==> src/rtl/universal_shift_burst_if.sv <==
// Control, data and status bundle for universal_shift_burst.
// The master side drives operations; the slave side is the shift register itself.
interface universal_shift_burst_if #(
  parameter int WIDTH = 8,
  parameter int STEP  = 1,
  parameter int CNT_W = 8
);
  logic             Sclr;
  logic             Sset;
  logic             enable;
  logic [2:0]       mode;
  logic [WIDTH-1:0] Data;
  logic [STEP-1:0]  shift_in;
  logic             start;
  logic [CNT_W-1:0] count;
  logic [WIDTH-1:0] q;
  logic [STEP-1:0]  shift_out;
  logic             busy;
  logic             done;

  modport master (
    output Sclr, Sset, enable, mode, Data, shift_in, start, count,
    input  q, shift_out, busy, done
  );

  modport slave (
    input  Sclr, Sset, enable, mode, Data, shift_in, start, count,
    output q, shift_out, busy, done
  );
endinterface

==> src/rtl/universal_shift_burst.sv <==
// Universal shift register with shift/rotate/arithmetic modes, STEP bits per operation,
// and a burst engine that repeats one latched mode for a programmed number of shifts.
module universal_shift_burst #(
  parameter int               WIDTH      = 8,
  parameter int               STEP       = 1,
  parameter int               CNT_W      = 8,
  parameter logic [WIDTH-1:0] SSET_VALUE = {WIDTH{1'b1}}
) (
  input logic                    clock,
  input logic                    Aclr,
  universal_shift_burst_if.slave io
);

  // state   | meaning
  // IDLE    | single-step operation; start may launch a burst
  // BURST   | shifting with latched bmode once per enabled cycle until rem reaches 0
  typedef enum logic {
    ST_IDLE  = 1'b0,
    ST_BURST = 1'b1
  } state_t;

  localparam logic [2:0] MODE_LOAD = 3'b001;
  localparam logic [2:0] MODE_SHL  = 3'b010;
  localparam logic [2:0] MODE_SHR  = 3'b011;
  localparam logic [2:0] MODE_ROL  = 3'b100;
  localparam logic [2:0] MODE_ROR  = 3'b101;
  localparam logic [2:0] MODE_ASR  = 3'b110;

  localparam logic [CNT_W-1:0] REM_ONE = CNT_W'(1);

  state_t           r_state;
  logic [WIDTH-1:0] r_q;
  logic [STEP-1:0]  r_shift_out;
  logic [2:0]       r_bmode;
  logic [CNT_W-1:0] r_rem;
  logic             r_done;

  state_t           w_state_nxt;
  logic [WIDTH-1:0] w_q_nxt;
  logic [STEP-1:0]  w_so_nxt;
  logic [2:0]       w_bmode_nxt;
  logic [CNT_W-1:0] w_rem_nxt;
  logic             w_done_nxt;

  logic [2:0]       w_op;
  logic [WIDTH-1:0] w_shift_q;
  logic [STEP-1:0]  w_shift_so;
  logic             w_mode_is_shift;

  assign w_mode_is_shift = (io.mode >= MODE_SHL) && (io.mode <= MODE_ASR);

  // One shared shifter: the latched mode drives it during a burst, the live mode otherwise.
  always_comb begin
    w_op       = (r_state == ST_BURST) ? r_bmode : io.mode;
    w_shift_q  = r_q;
    w_shift_so = r_shift_out;
    case (w_op)
      MODE_SHL: begin
        w_shift_q  = {r_q[WIDTH-1-STEP:0], io.shift_in};
        w_shift_so = r_q[WIDTH-1 -: STEP];
      end
      MODE_SHR: begin
        w_shift_q  = {io.shift_in, r_q[WIDTH-1:STEP]};
        w_shift_so = r_q[STEP-1:0];
      end
      MODE_ROL: begin
        w_shift_q  = {r_q[WIDTH-1-STEP:0], r_q[WIDTH-1 -: STEP]};
        w_shift_so = r_q[WIDTH-1 -: STEP];
      end
      MODE_ROR: begin
        w_shift_q  = {r_q[STEP-1:0], r_q[WIDTH-1:STEP]};
        w_shift_so = r_q[STEP-1:0];
      end
      MODE_ASR: begin
        w_shift_q  = {{STEP{r_q[WIDTH-1]}}, r_q[WIDTH-1:STEP]};
        w_shift_so = r_q[STEP-1:0];
      end
      default: ;
    endcase
  end

  always_comb begin
    w_state_nxt = r_state;
    w_q_nxt     = r_q;
    w_so_nxt    = r_shift_out;
    w_bmode_nxt = r_bmode;
    w_rem_nxt   = r_rem;
    w_done_nxt  = 1'b0;
    if (io.enable) begin
      if (io.Sclr) begin
        w_q_nxt     = '0;
        w_state_nxt = ST_IDLE;
      end else if (io.Sset) begin
        w_q_nxt     = SSET_VALUE;
        w_state_nxt = ST_IDLE;
      end else begin
        case (r_state)
          ST_IDLE: begin
            if (io.start) begin
              // A degenerate burst request completes immediately without touching q.
              if (w_mode_is_shift && (io.count != '0)) begin
                w_state_nxt = ST_BURST;
                w_bmode_nxt = io.mode;
                w_rem_nxt   = io.count;
              end else begin
                w_done_nxt = 1'b1;
              end
            end else if (io.mode == MODE_LOAD) begin
              w_q_nxt = io.Data;
            end else if (w_mode_is_shift) begin
              w_q_nxt  = w_shift_q;
              w_so_nxt = w_shift_so;
            end
          end
          ST_BURST: begin
            w_q_nxt   = w_shift_q;
            w_so_nxt  = w_shift_so;
            w_rem_nxt = r_rem - REM_ONE;
            if (r_rem == REM_ONE) begin
              w_state_nxt = ST_IDLE;
              w_done_nxt  = 1'b1;
            end
          end
          default: w_state_nxt = ST_IDLE;
        endcase
      end
    end
  end

  always_ff @(posedge clock or posedge Aclr) begin
    if (Aclr) begin
      r_state     <= ST_IDLE;
      r_q         <= '0;
      r_shift_out <= '0;
      r_bmode     <= '0;
      r_rem       <= '0;
      r_done      <= 1'b0;
    end else begin
      r_state     <= w_state_nxt;
      r_q         <= w_q_nxt;
      r_shift_out <= w_so_nxt;
      r_bmode     <= w_bmode_nxt;
      r_rem       <= w_rem_nxt;
      r_done      <= w_done_nxt;
    end
  end

  assign io.q         = r_q;
  assign io.shift_out = r_shift_out;
  assign io.busy      = (r_state == ST_BURST);
  assign io.done      = r_done;

endmodule

==> src/flat_wrapper.sv <==
// flat-port wrapper written by rule: the top's interface ports become plain ports
module universal_shift_burst_flat 
#(
  parameter int               WIDTH      = 8,
  parameter int               STEP       = 1,
  parameter int               CNT_W      = 8,
  parameter logic [WIDTH-1:0] SSET_VALUE = {WIDTH{1'b1}}
)
  (clock, Aclr, io_Sclr, io_Sset, io_enable, io_mode, io_Data, io_shift_in, io_start, io_count, io_q, io_shift_out, io_busy, io_done);
  universal_shift_burst_if #(.WIDTH(WIDTH), .STEP(STEP), .CNT_W(CNT_W)) io_i ();
  input logic clock;
  input logic Aclr;
  input wire logic [$bits(io_i.Sclr)-1:0] io_Sclr;
  input wire logic [$bits(io_i.Sset)-1:0] io_Sset;
  input wire logic [$bits(io_i.enable)-1:0] io_enable;
  input wire logic [$bits(io_i.mode)-1:0] io_mode;
  input wire logic [$bits(io_i.Data)-1:0] io_Data;
  input wire logic [$bits(io_i.shift_in)-1:0] io_shift_in;
  input wire logic [$bits(io_i.start)-1:0] io_start;
  input wire logic [$bits(io_i.count)-1:0] io_count;
  output wire logic [$bits(io_i.q)-1:0] io_q;
  output wire logic [$bits(io_i.shift_out)-1:0] io_shift_out;
  output wire logic [$bits(io_i.busy)-1:0] io_busy;
  output wire logic [$bits(io_i.done)-1:0] io_done;
  assign io_i.Sclr = io_Sclr;
  assign io_i.Sset = io_Sset;
  assign io_i.enable = io_enable;
  assign io_i.mode = io_mode;
  assign io_i.Data = io_Data;
  assign io_i.shift_in = io_shift_in;
  assign io_i.start = io_start;
  assign io_i.count = io_count;
  assign io_q = io_i.q;
  assign io_shift_out = io_i.shift_out;
  assign io_busy = io_i.busy;
  assign io_done = io_i.done;
  universal_shift_burst #(.WIDTH(WIDTH), .STEP(STEP), .CNT_W(CNT_W), .SSET_VALUE(SSET_VALUE)) u_core (.clock(clock), .Aclr(Aclr), .io(io_i));
endmodule
==> config.mk <==
export PLATFORM = ihp-sg13g2
export DESIGN_NAME = universal_shift_burst_flat
export DESIGN_NICKNAME = d
export VERILOG_FILES = /design/src/rtl/universal_shift_burst_if.sv /design/src/rtl/universal_shift_burst.sv /design/src/flat_wrapper.sv
export SDC_FILE = /design/constraint.sdc
export NUM_CORES = 1
export LEC_CHECK = 0
export BUFFER_PORTS_ARGS = -buffer_cell sg13g2_buf_2
export CAP_MARGIN = 0
export CORE_MARGIN = 20
export CORE_UTILIZATION = 55
export CTS_CLUSTER_SIZE = 6
export DETAILED_ROUTE_END_ITERATION = 8
export PLACE_DENSITY = 0.76
export RECOVER_POWER = 25
export SYNTH_ARGS = -nofsm -noshare
export SYNTH_HDL_FRONTEND = slang
export SYNTH_SLANG_ARGS = --single-unit
==> constraint.sdc <==
create_clock -name clock -period 1.8 [get_ports clock]
set_input_delay 0.36 -clock clock [delete_from_list [all_inputs] [get_ports clock]]
set_output_delay 0.36 -clock clock [all_outputs]
set_load 0.01 [all_outputs]
## Yosys cells after proc, flatten, opt, wreduce, memory -nomap -nowiden

Index checks and enable logic that the tools add are counted.

- Bits in registers: 22
- Word-level logic and storage cells: 64

- Add/sub/neg operators: 1
- Order comparisons: 2
- Equal/unequal tests: 14
- Mux-type cells: 29
- Bitwise gates (word level): 3
- Reductions and logical operators: 9

Operator list:

| operator | number |
|---|---|
| two-way mux 8 bit | 7 |
| case mux 8 bit (5 select lines) | 1 |
| case mux 8 bit (2 select lines) | 2 |
| two-way mux 1 bit | 14 |
| AND reduction 6 bit | 2 |
| == test 3 bit (second input constant) | 3 |
| == test 8 x 1 -> 1 bit (second input constant) | 1 |
| case mux 1 bit (2 select lines) | 4 |
| nonzero test 8 bit | 1 |
| subtractor 8 x 1 -> 8 bit (second input constant) | 1 |
| == test 3 x 2 -> 1 bit (second input constant) | 2 |
| != test 2 bit (second input constant) | 3 |
| != test 5 x 3 -> 1 bit (second input constant) | 1 |
| AND reduction 5 bit | 1 |
| != test 2 x 1 -> 1 bit (second input constant) | 2 |
| != test 4 bit (second input constant) | 1 |
| == test 3 x 1 -> 1 bit (second input constant) | 1 |
| greater-or-equal comparator 3 x 2 -> 1 bit (second input constant) | 1 |
| less-or-equal comparator 3 bit (second input constant) | 1 |
| two-way mux 3 bit | 1 |
| NOT 1 bit | 3 |
| AND reduction 3 bit | 1 |
| OR reduction 3 bit | 1 |
| logical AND 1 bit | 2 |
| OR reduction 2 bit | 1 |

## Longest topological paths before layout

Gate-level depths: netlist (run 1).

- Depth in word-level cells: 9
- Gate-level depth with buffers: 8
- Depth with buffers taken out: 6

## Least setup slack after synthesis (run 1)

OpenSTA, ideal clock, no wires.

- Path type: input -> register
- Start: in io_mode[1]
- End: reg u_core.r_q[2], in the netlist u_core.io.q[2]
- Library setup time: 121 ps
- Data arrival time: 1169 ps
- Required time: 1679 ps
- Path slack: 510 ps
- Stages on the path: 8
- Buffers on the path: 2
- Cells stage by stage: buf_4 -> or2_1 -> a221oi_1 -> a21oi_1 -> buf_2 -> nand2_1 -> a21oi_1 -> nand2b_1

- Cells in the longest elaborated chain, start to end: 9

RTL lines:

| item | RTL line | text |
|---|---|---|
| from (decl) | flat_wrapper.sv:16 | `input wire logic [$bits(io_i.mode)-1:0] io_mode;` |
| two-way mux 3 bit | universal_shift_burst.sv:54 | `w_op = (r_state == ST_BURST) ? r_bmode : io.mode;` |
| == test 3 bit / == test 3 x 2 -> 1 bit (equally long branches) | universal_shift_burst.sv:57 | `case (w_op)` |
| case mux 8 bit (5 select lines) | universal_shift_burst.sv:57 |  |
| two-way mux 8 bit | universal_shift_burst.sv:110 | `end else if (w_mode_is_shift) begin` |
| two-way mux 8 bit | universal_shift_burst.sv:108 | `end else if (io.mode == MODE_LOAD) begin` |
| two-way mux 8 bit | universal_shift_burst.sv:99 | `if (io.start) begin` |
| case mux 8 bit (2 select lines) | universal_shift_burst.sv:97 | `case (r_state)` |
| two-way mux 8 bit | universal_shift_burst.sv:93 | `end else if (io.Sset) begin` |
| two-way mux 8 bit | universal_shift_burst.sv:90 | `if (io.Sclr) begin` |
| to (signal assigned) | universal_shift_burst.sv:140 | `r_q <= w_q_nxt;` |
| to (decl) | universal_shift_burst.sv:32 | `logic [WIDTH-1:0] r_q;` |

Several ways; a longest one is shown, not always the timed one. The select of a mux whose other input is x is not followed.
A chain may end at the register's enable or synchronous reset.

## Final worst setup path (run 1)

- Start: in io_mode[2]
- End: reg u_core.r_rem[1]

- Cells in the longest elaborated chain, start to end: 5

RTL lines:

| item | RTL line | text |
|---|---|---|
| greater-or-equal comparator 3 x 2 -> 1 bit / less-or-equal comparator 3 bit (equally long branches) | universal_shift_burst.sv:50 | `assign w_mode_is_shift = (io.mode >= MODE_SHL) && (io.mode <= MODE_ASR);` |
| logical AND 1 bit * | universal_shift_burst.sv:50 |  |
| logical AND 1 bit * | universal_shift_burst.sv:101 | `if (w_mode_is_shift && (io.count != '0)) begin` |
| != test 2 x 1 -> 1 bit (no line) * | -- |  |
| AND reduction 5 bit (no line) * | -- |  |
| to (signal assigned) | universal_shift_burst.sv:143 | `r_rem <= w_rem_nxt;` |
| to (decl) | universal_shift_burst.sv:35 | `logic [CNT_W-1:0] r_rem;` |

Every way passes the cells marked *; elsewhere a longest branch is shown, timed or not.

==> summary.md, run 1 <==
| Metric | Value |
|---|---|
| Worst VDD drop | `4.54 mV` |
| Tap Count | `0` |
| Largest net degree at the start of global routing | `9` |
| Worst Setup SP | `io_mode[2]` |
| Distinct cells, synth | `21` |
| Die height | `115 um` |
| Status | `finished clean` |
| Util after Layout | `0.659` |
| Post-Route WL | `6.60 mm` |
| Ys Warns | `1` |
| Share of cells above drive strength 1 | `0.152` |
| Syn Nets | `254` |
| RSZ-0062 raised after global routing | `false` |
| Initial antenna violation count | `0` |
| Dpl ws | `0.227 ns` |
| Register-to-Register Path Depth | `8` |
| Final routed DRC violation total | `0` |
| HPWL Detailed | `5.10 mm` |
| Ant diodes | `0` |
| Cell count after synthesis | `228` |
| HP Class | `reg2reg` |
| HP Start | `u_core.io.shift_out` |
| Power per Cell Area | `447 nW/um^2` |
| Pins over their fanout limit | `0` |
| Clock Sinks | `22` |
| Vias in the first global route | `1770` |
| Cells after DPL | `269` |
| Startpoint types | `primary input` |
| Fillers | `297` |
| Final Max Slew Viols | `0` |
| F_max | `0.723 GHz` |
| CTS H-tree lvls | `2` |
| Hold Path Sink | `u_core.io.shift_out` |
| CTS tree | `built` |
| Period utilisation layout | `0.769` |
| Yosys top cell by area | `dfrbpq_1` |
| Worst-Skew Late Latency | `0.20 ns` |
| Top post-synthesis cells by area | `dfrbpq_1 (35%), mux2_1 (9.9%), o21ai_1 (5.5%)` |
| Most common cell in the netlist | `dfrbpq_1` |
| Area of the core | `5380 um^2` |
| Fin. Hold Viols | `0` |
| CP Capture Type | `flip-flop` |
| Post-synthesis sequential area ratio | `0.346` |
| Reg2reg setup slack | `0.45 ns` |
| Detail Route Antenna Nets | `0` |
| Setup ws final | `0.416 ns` |
| Arr. time, crit path | `1.43 ns` |
| Origin of the critical flop-to-flop path | `u_core.io.busy` |
| Skew final | `0.0119 ns` |
| Required @ worst endpoint | `1.84 ns` |
| Drt wl/cell | `23.9 um` |
| Final Instance Count excl. Fillers | `276` |
| Most frequent cells after synthesis | `dfrbpq_1 (22), nor2_1 (20), nand2_1 (19), o21ai_1 (19), nand2b_1 (18)` |
| RePlAce Congestion | `0.525` |
| Worst slew pin tran | `0.341 ns` |
| Via Count | `1702` |
| Leakage power | `129 nW` |
| Final nets | `302` |
| Die W | `115 um` |
| Number of DRC markers in iteration 0 | `112` |
| Die ar. | `13300 um^2` |
| Crit path max fanout | `7` |
| Top FF cell, synth | `dfrbpq_1` |
| Mean Syn Cell Area | `13.7 um^2` |
| Slew headroom | `0.864` |
| Root Buffer | `buf_4` |
| CTS max path bufs | `2` |
| # rows | `19` |
| Number of cells on the worst hold path | `2` |
| Gr ovfl total | `0` |
| Initial core utilization | `0.580` |
| CTS resizes | `0` |
| Port bufs | `36` |
| Synthesis-to-layout area growth | `13.7%` |
| CTS Buf Count | `5` |
| Area of the mapped netlist | `3120 um^2` |
| Routed vias/inst | `6.17` |
| Final setup fails | `0` |
| RR Endpoint | `u_core.io.q[7]` |
| Fin crit period | `1.38 ns` |
| Max-capacitance violation count | `0` |
| CTS clk-pin slew, worst paths | `0.04 ns` |
| Flop and latch count out of synthesis | `22` |
| Critical path type | `in2reg` |
| First-pass GRT wire length | `10.7 mm` |
| Setup_tns | `0 ns` |
| # hold bufs at CTS | `0` |
| Number of post-CTS setup repair buffers | `0` |
| # IOs | `37` |
| TritonRoute pass-1 iters | `4` |
| GRT Resource Usage Total | `0.0694` |
| Share of the synthesized area in the top cell type | `0.346` |
[critical path: stages]
cell and delay, ns:
buf_2 0.07, buf_1 0.16, nor2_1 0.11, a221oi_1 0.16
a21oi_1 0.13, nand2b_1 0.23, a221oi_1 0.20
[kinds of logic (layout without fill, tap and decap cells)]
kind of cell              after synthesis  count (layout)  share of synthesized area
muxes                                  17              17                     0.0990
xor gates and xnor gates                3               3                     0.0140
AOI/OAI and AO/OA                      65              65                      0.222
and+or+nand+nor                        99              99                      0.267
DFF                                    22              22                      0.346
buffers and inverters                  22              70                     0.0518
[per-layer routing]
layer | global-route usage | routed length [um] | vias to the layer above
Metal5 | 0 | 0 | -
Metal4 | 0 | 144 | 0
Metal3 | 0.113 | 3080 | 39
Metal2 | 0.172 | 3370 | 749
Metal1 | - | - | 914
[area by class of cell]
cell class,instances,area [um^2],share of cell area
Multi-Input combinational cell,184,1880,0.530
Sequential cell,22,1080,0.304
Timing Repair Buffer,52,445,0.125
Clock buffer,5,72.6,0.0205
Inverter,11,59.9,0.0169
Clock inverter,2,10.9,0.00307
[power by group]
part	total (mW)	internal, mW	switching [mW]
clock	0.227	0.106	0.121
combinational	0.411	0.217	0.194
sequential	0.947	0.840	0.107
total	1.59	1.16	0.422
[sequential cells by signal, indices dropped and copies added (netlist names)]
name	count
u_core.r_rem	8
u_core.r_bmode	3
u_core.io.q	8
u_core.io.busy	1
u_core.io.shift_out	1
u_core.io.done	1
[placed cells by master (no fill, tap or decap), types with 4 or more instances in the layout]
| cell type | synthesis | routed |
|---|---|---|
| inv_1 | 11 | 13 |
| nand2b_1 | 18 | 18 |
| buf_2 | 4 | 37 |
| and2_1 | 7 | 7 |
| nor3_1 | 4 | 4 |
| o21ai_1 | 19 | 19 |
| buf_1 | 5 | 15 |
| mux2_1 | 17 | 17 |
| or2_1 | 9 | 9 |
| nand3_1 | 8 | 8 |
| a221oi_1 | 9 | 9 |
| a21oi_1 | 15 | 15 |
| a21o_1 | 8 | 8 |
| buf_4 | 2 | 5 |
| nor2b_1 | 11 | 11 |
| nor2_1 | 20 | 20 |
| nand2_1 | 19 | 19 |
| dfrbpq_1 | 22 | 22 |
| a22oi_1 | 14 | 14 |
[worst max-delay path by stage]
stage,to,slack [ns]
floorplan,u_core.io.q[2],0.51
global placement,u_core.r_rem[1],0.25
detailed placement,u_core.r_rem[1],0.23
CTS,u_core.r_rem[1],0.43
global route,u_core.r_rem[1],0.31
finish,u_core.r_rem[1],0.42
[stage by stage]
| step | hold WS, ns | power [mW] | area [um^2] |
|---|---|---|---|
| 2_1_floorplan | 0.288 | 1.22 | 3120 |
| 3_3_place_gp | 0.293 | 1.35 | 3460 |
| 3_5_place_dp | 0.305 | 1.36 | 3460 |
| 4_1_cts | 0.317 | 1.59 | 3550 |
| 5_1_grt | 0.353 | 1.67 | 3540 |
| 6_report | 0.312 | 1.59 | 3540 |
(Power assumes the default switching activity.)
==> inputs of run 2 (changes only) <==
ABC_AREA = 1   (was not set)
CORE_UTILIZATION = 50   (was 55)
PLACE_DENSITY = 0.73   (was 0.76)
clock period = 1.2 ns   (was 1.8 ns; I/O delays follow)
==> summary.md, run 2 <==
| Metric | Value |
|---|---|
| Status | `finished clean` |
| Yosys top cell by area | `dfrbpq_1` |
| Vias in the first global route | `1640 (-7.3%)` |
| Die W | `116 um (+0.73%)` |
| Net Sw Frac | `0.259 (-0.00730)` |
| Critical path type | `reg2reg` |
| Flop and latch count out of synthesis | `22 (unchanged)` |
| Routed vias/inst | `5.36 (-13%)` |
| Cells after DPL | `317 (+18%)` |
| HP Class | `in2reg` |
| Worst-Skew Late Latency | `0.20 ns (about the same)` |
| First-pass GRT wire length | `9.55 mm (-11%)` |
| Crit path max fanout | `6 (-1)` |
| Post-synthesis mux area share | `0.00626 (-0.0927)` |
| RePlAce Congestion | `0.505 (-3.8%)` |
| Commonest non-fill, non-tap cell in the layout | `nand2_1` |
| HPWL Detailed | `4.84 mm (-5.0%)` |
| Most common cell in the netlist | `nand2_1` |
| CP Capture Type | `flip-flop` |
| Ys Warns | `1 (unchanged)` |
| Post-Route WL | `6.19 mm (-6.2%)` |
| CTS H-tree lvls | `2 (unchanged)` |
| Area of the mapped netlist | `2900 um^2 (-7.0%)` |
| # rows | `19 (unchanged)` |
| Setup_tns | `0 ns (unchanged)` |
| Int Pwr | `1.63 mW (+40%)` |
| Area of the core | `5450 um^2 (+1.3%)` |
| Die ar. | `13500 um^2 (+1.5%)` |
| Fin crit period | `1.15 ns` |
| Simple-Gate Fraction of Synth Area | `0.419 (+0.152)` |
| Final setup fails | `0 (unchanged)` |
| Mean Syn Cell Area | `11.7 um^2 (-15%)` |
| Fin. Hold Viols | `0 (unchanged)` |
| Post-synthesis sequential area ratio | `0.372 (+0.0261)` |
| Net switching power | `0.570 mW (+35%)` |
| Post-synthesis xor/xnor area fraction | `0.00501 (-0.00896)` |
| Complex-gate fraction of the synthesized area | `0.133 (-0.0895)` |
| Slew headroom | `0.904 (+0.0402)` |
| Initial antenna violation count | `0 (unchanged)` |
| Top FF cell, synth | `dfrbpq_1` |
| Largest family of logic cells by synthesized area | `simple AND/OR/NAND/NOR gates` |
| Share of cells above drive strength 1 | `0.274 (+0.121)` |
| Tap Count | `0 (unchanged)` |
| Required @ worst endpoint | `1.28 ns (-0.56 ns)` |
| Worst VDD drop | `10.1 mV (+120%)` |
| Share of the synthesized area in the top cell type | `0.372 (+0.0261)` |
| Placed Area | `3530 um^2 (+2.0%)` |
| Comb pwr share | `0.260 (about the same)` |
| Final routed DRC violation total | `0 (unchanged)` |
| Ant diodes | `0 (unchanged)` |
| CTS tree | `built` |
| Final total power | `2.20 mW (+39%)` |
| Clock Sinks | `22 (unchanged)` |
| Largest net degree at the start of global routing | `9 (unchanged)` |
| Max-capacitance violation count | `0 (unchanged)` |
| Gr ovfl total | `0 (unchanged)` |
| CTS max path bufs | `2 (unchanged)` |
| CTS clk-pin slew, worst paths | `0.04 ns (about the same)` |
| Startpoint types | `flip-flop` |
| Util after Layout | `0.695 (+0.0360)` |
| Port bufs | `36 (unchanged)` |
| CTS Buf Count | `5 (unchanged)` |
| Initial core utilization | `0.532 (-0.0476)` |
| GRT Resource Usage Total | `0.0624 (-0.00695)` |
| TritonRoute pass-1 iters | `4 (unchanged)` |
| Syn Nets | `274 (+7.9%)` |
| Detail Route Antenna Nets | `0 (unchanged)` |
| # hold bufs at CTS | `0 (unchanged)` |
| Root Buffer | `buf_4` |
| Worst slew pin tran | `0.240 ns (-0.101 ns)` |
| Die height | `116 um (+0.73%)` |
| Clock power share | `0.147 (+0.004)` |
| Cell count after synthesis | `248 (+8.8%)` |
| Arr. time, crit path | `1.22 ns (-0.21 ns)` |
| Min Hold Slack | `0.203 ns (-0.109 ns)` |
| Pins over their fanout limit | `0 (unchanged)` |
| Period utilisation layout | `0.954` |
| Dpl ws | `-0.0158 ns (-0.243 ns)` |
| Synthesis-to-layout area growth | `30.6%` |
| Commonest non-fill, non-tap cells in the layout | `nand2_1 (77), buf_2 (43), buf_1 (27)` |
| Sequential share of power | `0.593 (-0.004)` |
| Final Max Slew Viols | `0 (unchanged)` |
| Distinct cells, synth | `21 (unchanged)` |
| Final nets | `355 (+18%)` |
| Number of DRC markers in iteration 0 | `125 (+12%)` |
| Final instance area | `3780 um^2 (+6.8%)` |
| Drt wl/cell | `18.8 um (-21%)` |
| # IOs | `37 (unchanged)` |
| F_max | `0.873 GHz` |
| Power per Cell Area | `582 nW/um^2 (+30%)` |
| Via Count | `1762 (+3.5%)` |
| RSZ-0062 raised after global routing | `true` |
| Most frequent cells after synthesis | `nand2_1 (90), a21oi_1 (25), inv_1 (23), dfrbpq_1 (22), nor2_1 (22)` |
| Setup ws final | `0.0549 ns (-0.362 ns)` |
| Leakage power | `123 nW (-4.7%)` |
| Final Instance Count excl. Fillers | `329 (+19%)` |
| Top post-synthesis cells by area | `dfrbpq_1 (37%), nand2_1 (23%), a21oi_1 (7.8%)` |
| Skew final | `0.00716 ns (-0.00477 ns)` |
-- run 2: cell types whose count changed after synthesis, moves of 8 or more --
cell,before,now
a21o_1,8,0
a21oi_1,15,25
or2_1,9,0
nand2b_1,18,2
a221oi_1,9,0
a22oi_1,14,2
mux2_1,17,1
nand2_1,19,90
inv_1,11,23
-- run 2: power groups by stage --
stage          registers [mW]  clock network, mW  logic (mW)
6_report                 1.30              0.324       0.573
2_1_floorplan            1.30                  0       0.326
3_3_place_gp             1.31                  0       0.517
5_1_grt                  1.32              0.363       0.644
4_1_cts                  1.30              0.331       0.527
3_5_place_dp             1.31                  0       0.526
-- run 2: final cells by class --
| class | instances | area, um^2 |
|---|---|---|
| inverters | 23 | 127 |
| repair buffers | 79 | 753 |
| fillers | 299 | 1660 |
| flip-flops and latches | 22 | 1080 |
| multi-input cells | 198 | 1740 |
| clock buffers | 5 | 72.6 |
| clock inverters | 2 | 10.9 |
-- run 2: worst max-delay path, cell delays in order, from the launching register on --
cell      delay [ns]
dfrbpq_2        0.21
buf_1           0.08
nand2_1         0.06
nand2_2         0.09
nand2_1         0.06
nand3_1         0.12
buf_8           0.11
nor2b_1         0.06
nor2_1          0.04
nand2_1         0.03
nand2_1         0.04
nand2_1         0.04
nand2_1         0.05
nand2_1         0.03
-- run 2: timing repair --
| item | 4_1_cts | 5_1_grt |
|---|---|---|
| endpoints found under the setup margin | 0 | 10 |
| resized for setup | 0 | 31 |
| setup buffers | 0 | 5 |
-- run 2: path summary, 6_finish.rpt --
path / from / to / slack [ns] / cells after the start
max in group asynchronous: Aclr / u_core.r_rem[6] / 0.58 / 3
min in group asynchronous: Aclr / u_core.io.q[1] / 0.36 / 2
setup / recovery: u_core.io.busy / u_core.io.q[5] / 0.05 / 13
hold / removal: io_enable / u_core.io.busy / 0.20 / 2
setup reg to reg: u_core.io.busy / u_core.io.q[5] / 0.05 / 13
hold reg to reg: u_core.r_bmode[0] / u_core.r_bmode[0] / 0.30 / 2
-- run 2: cell families (layout without fill, tap and decap cells) --
kind of cell / Yosys count / count (layout)
buffers and inverters: 28 / 109
multiplexers: 1 / 1
flip-flops: 22 / 22
AND/OR/NAND/NOR: 154 / 154
AO/OA/AOI/OAI: 42 / 42
XOR/XNOR: 1 / 1
-- run 2: routing by layer --
metal   GRT usage  wire length, um
Metal5          0                0
Metal4          0              150
Metal3     0.0984             2690
Metal2      0.159             3350
==> inputs of run 3 (changes only) <==
==> constraint.sdc (replaced) <==
create_clock -name clock -period 1.2 [get_ports clock]
set_input_delay 0.06 -clock clock [delete_from_list [all_inputs] [get_ports clock]]
set_output_delay 0.06 -clock clock [all_outputs]
set_load 0.01 [all_outputs]
==> summary.md, run 3 (synthesized netlist as in run 2, its figures left out) <==
| Metric | Value |
|---|---|
| Ant diodes | `0 (unchanged)` |
| Root Buffer | `buf_4` |
| Commonest non-fill, non-tap cell in the layout | `nand2_1` |
| Worst VDD drop | `5.27 mV (-48%)` |
| CTS max path bufs | `2 (unchanged)` |
| Synthesis-to-layout area growth | `21.9%` |
| Clock Sinks | `22 (unchanged)` |
| Via Count | `1713 (-2.8%)` |
| CTS Buf Count | `5 (unchanged)` |
| Die ar. | `13500 um^2 (unchanged)` |
| # hold bufs at CTS | `0 (unchanged)` |
| Required @ worst endpoint | `1.28 ns (about the same)` |
| Crit path to | `u_core.io.q[6]` |
| Number of DRC markers in iteration 0 | `74 (-41%)` |
| Final nets | `335 (-5.6%)` |
| Worst-Skew Late Latency | `0.19 ns (about the same)` |
| HP Class | `in2reg` |
| Routed vias/inst | `5.54 (+3.5%)` |
| Pins over their fanout limit | `0 (unchanged)` |
| Drt wl/cell | `19.1 um (+1.7%)` |
| TritonRoute pass-1 iters | `4 (unchanged)` |
| Crit path max fanout | `6 (unchanged)` |
| RR Endpoint | `u_core.io.q[6]` |
| Power per Cell Area | `610 nW/um^2 (+4.9%)` |
| WL Metal2 | `3.13 mm (-6.4%)` |
| Period utilisation layout | `0.952 (-0.00228)` |
| Util after Layout | `0.649 (-0.0463)` |
| Final routed DRC violation total | `0 (unchanged)` |
| RSZ-0062 raised after global routing | `true` |
| Detail Route Antenna Nets | `0 (unchanged)` |
| First-pass GRT wire length | `9.37 mm (-1.8%)` |
| Initial antenna violation count | `0 (unchanged)` |
| DR WL Metal3 | `2.55 mm (-5.2%)` |
| Post-Route WL | `5.91 mm (-4.5%)` |
| CTS clk-pin slew, worst paths | `0.04 ns (about the same)` |
| CTS tree | `built` |
| Max-capacitance violation count | `0 (unchanged)` |
| CP Capture Type | `flip-flop` |
| Fin crit period | `1.14 ns (-0.00274 ns)` |
| Gr ovfl total | `0 (unchanged)` |
| Area of the core | `5450 um^2 (unchanged)` |
| Largest net degree at the start of global routing | `9 (unchanged)` |
| # IOs | `37 (unchanged)` |
| Routed Metal4 length | `227 um (+51%)` |
| Fin. Hold Viols | `0 (unchanged)` |
| F_max | `0.875 GHz (+0.24%)` |
| Min Hold Slack | `0.0312 ns (-0.171 ns)` |
| Port bufs | `36 (unchanged)` |
| GRT Resource Usage Total | `0.0602 (-0.00218)` |
| Register-to-Register Path Depth | `12 (-1)` |
| Die height | `116 um (unchanged)` |
| Arr. time, crit path | `1.22 ns (about the same)` |
| Skew final | `0.00290 ns (-0.00426 ns)` |
| Final setup fails | `0 (unchanged)` |
| Commonest non-fill, non-tap cells in the layout | `nand2_1 (84), buf_2 (42), a21oi_1 (25)` |
| Die W | `116 um (unchanged)` |
| Slew headroom | `0.902 (-0.00230)` |
| Final Max Slew Viols | `0 (unchanged)` |
| Vias in the first global route | `1576 (-3.9%)` |
| Startpoint types | `flip-flop` |
| Leakage power | `135 nW (+9.7%)` |
| Initial core utilization | `0.532 (unchanged)` |
| RePlAce Congestion | `0.506 (+0.34%)` |
| Status | `finished clean` |
| Share of cells above drive strength 1 | `0.230 (-0.0438)` |
| Origin of the critical flop-to-flop path | `u_core.io.busy` |
| Worst Setup SP | `u_core.io.busy` |
| # rows | `19 (unchanged)` |
| Reg2reg setup slack | `0.06 ns (about the same)` |
| Critical path type | `reg2reg` |
| Worst slew pin tran | `0.246 ns (+0.00578 ns)` |
| Tap Count | `0 (unchanged)` |
| CTS H-tree lvls | `2 (unchanged)` |
| HPWL Detailed | `4.68 mm (-3.3%)` |
run 3: critical path: stages (launching register included):
cell,delay (ns)
dfrbpq_2,0.21
buf_2,0.10
o21ai_1,0.06
buf_2,0.10
nor2_2,0.12
buf_8,0.11
nor3_2,0.04
nor2_1,0.07
nand2_1,0.06
nand2_1,0.03
nand2_1,0.05
nand2_1,0.04
nand2_1,0.04
run 3: how the worst min path moves through the flow:
stage	startpoint	depth (start not counted)	slack, ns	end
floorplan	io_enable	1	0.13	u_core.io.busy
global placement	io_enable	2	0.22	u_core.io.busy
detailed placement	io_enable	2	0.22	u_core.io.busy
CTS	io_enable	2	0.02	u_core.io.busy
global route	io_enable	2	0.02	u_core.io.busy
finish	io_enable	2	0.03	u_core.io.busy
run 3: area by class of cell:
class | instances | area, um^2
clock buffers | 5 | 72.6
fillers | 305 | 1910
multi-input cells | 198 | 1680
flip-flops and latches | 22 | 1080
inverters | 23 | 127
repair buffers | 59 | 561
clock inverters | 2 | 10.9
run 3: metrics by stage:
stage                     TNS [ns]  cells  power (mW)  setup slack, ns  area (um^2)
after floorplan                  0    248        1.62           0.0355         2900
after global placement           0    295        1.80           0.0274         3300
after detailed placement   -0.0213    295        1.80          -0.0117         3300
after CTS                        0    303        2.13           0.0117         3400
after global routing       -0.0870    309        2.27          -0.0313         3530
final                            0    309        2.16           0.0576         3530
run 3: routing by layer:
layer	track usage	up-vias	part of all wire
Metal1	-	936	-
Metal2	0.154	732	0.53
Metal3	0.0945	45	0.43
Metal4	0	0	0.038
Metal5	0	-	0
run 3: timing repair:
item	CTS	global route
pin swaps	1	7
resized for setup	0	19
setup buffers	1	6
endpoints found under the setup margin	6	11
run 3: where the power goes:
group,switching (mW),internal (mW)
clock network,0.163,0.159
logic,0.286,0.244
registers,0.102,1.20
total,0.551,1.60
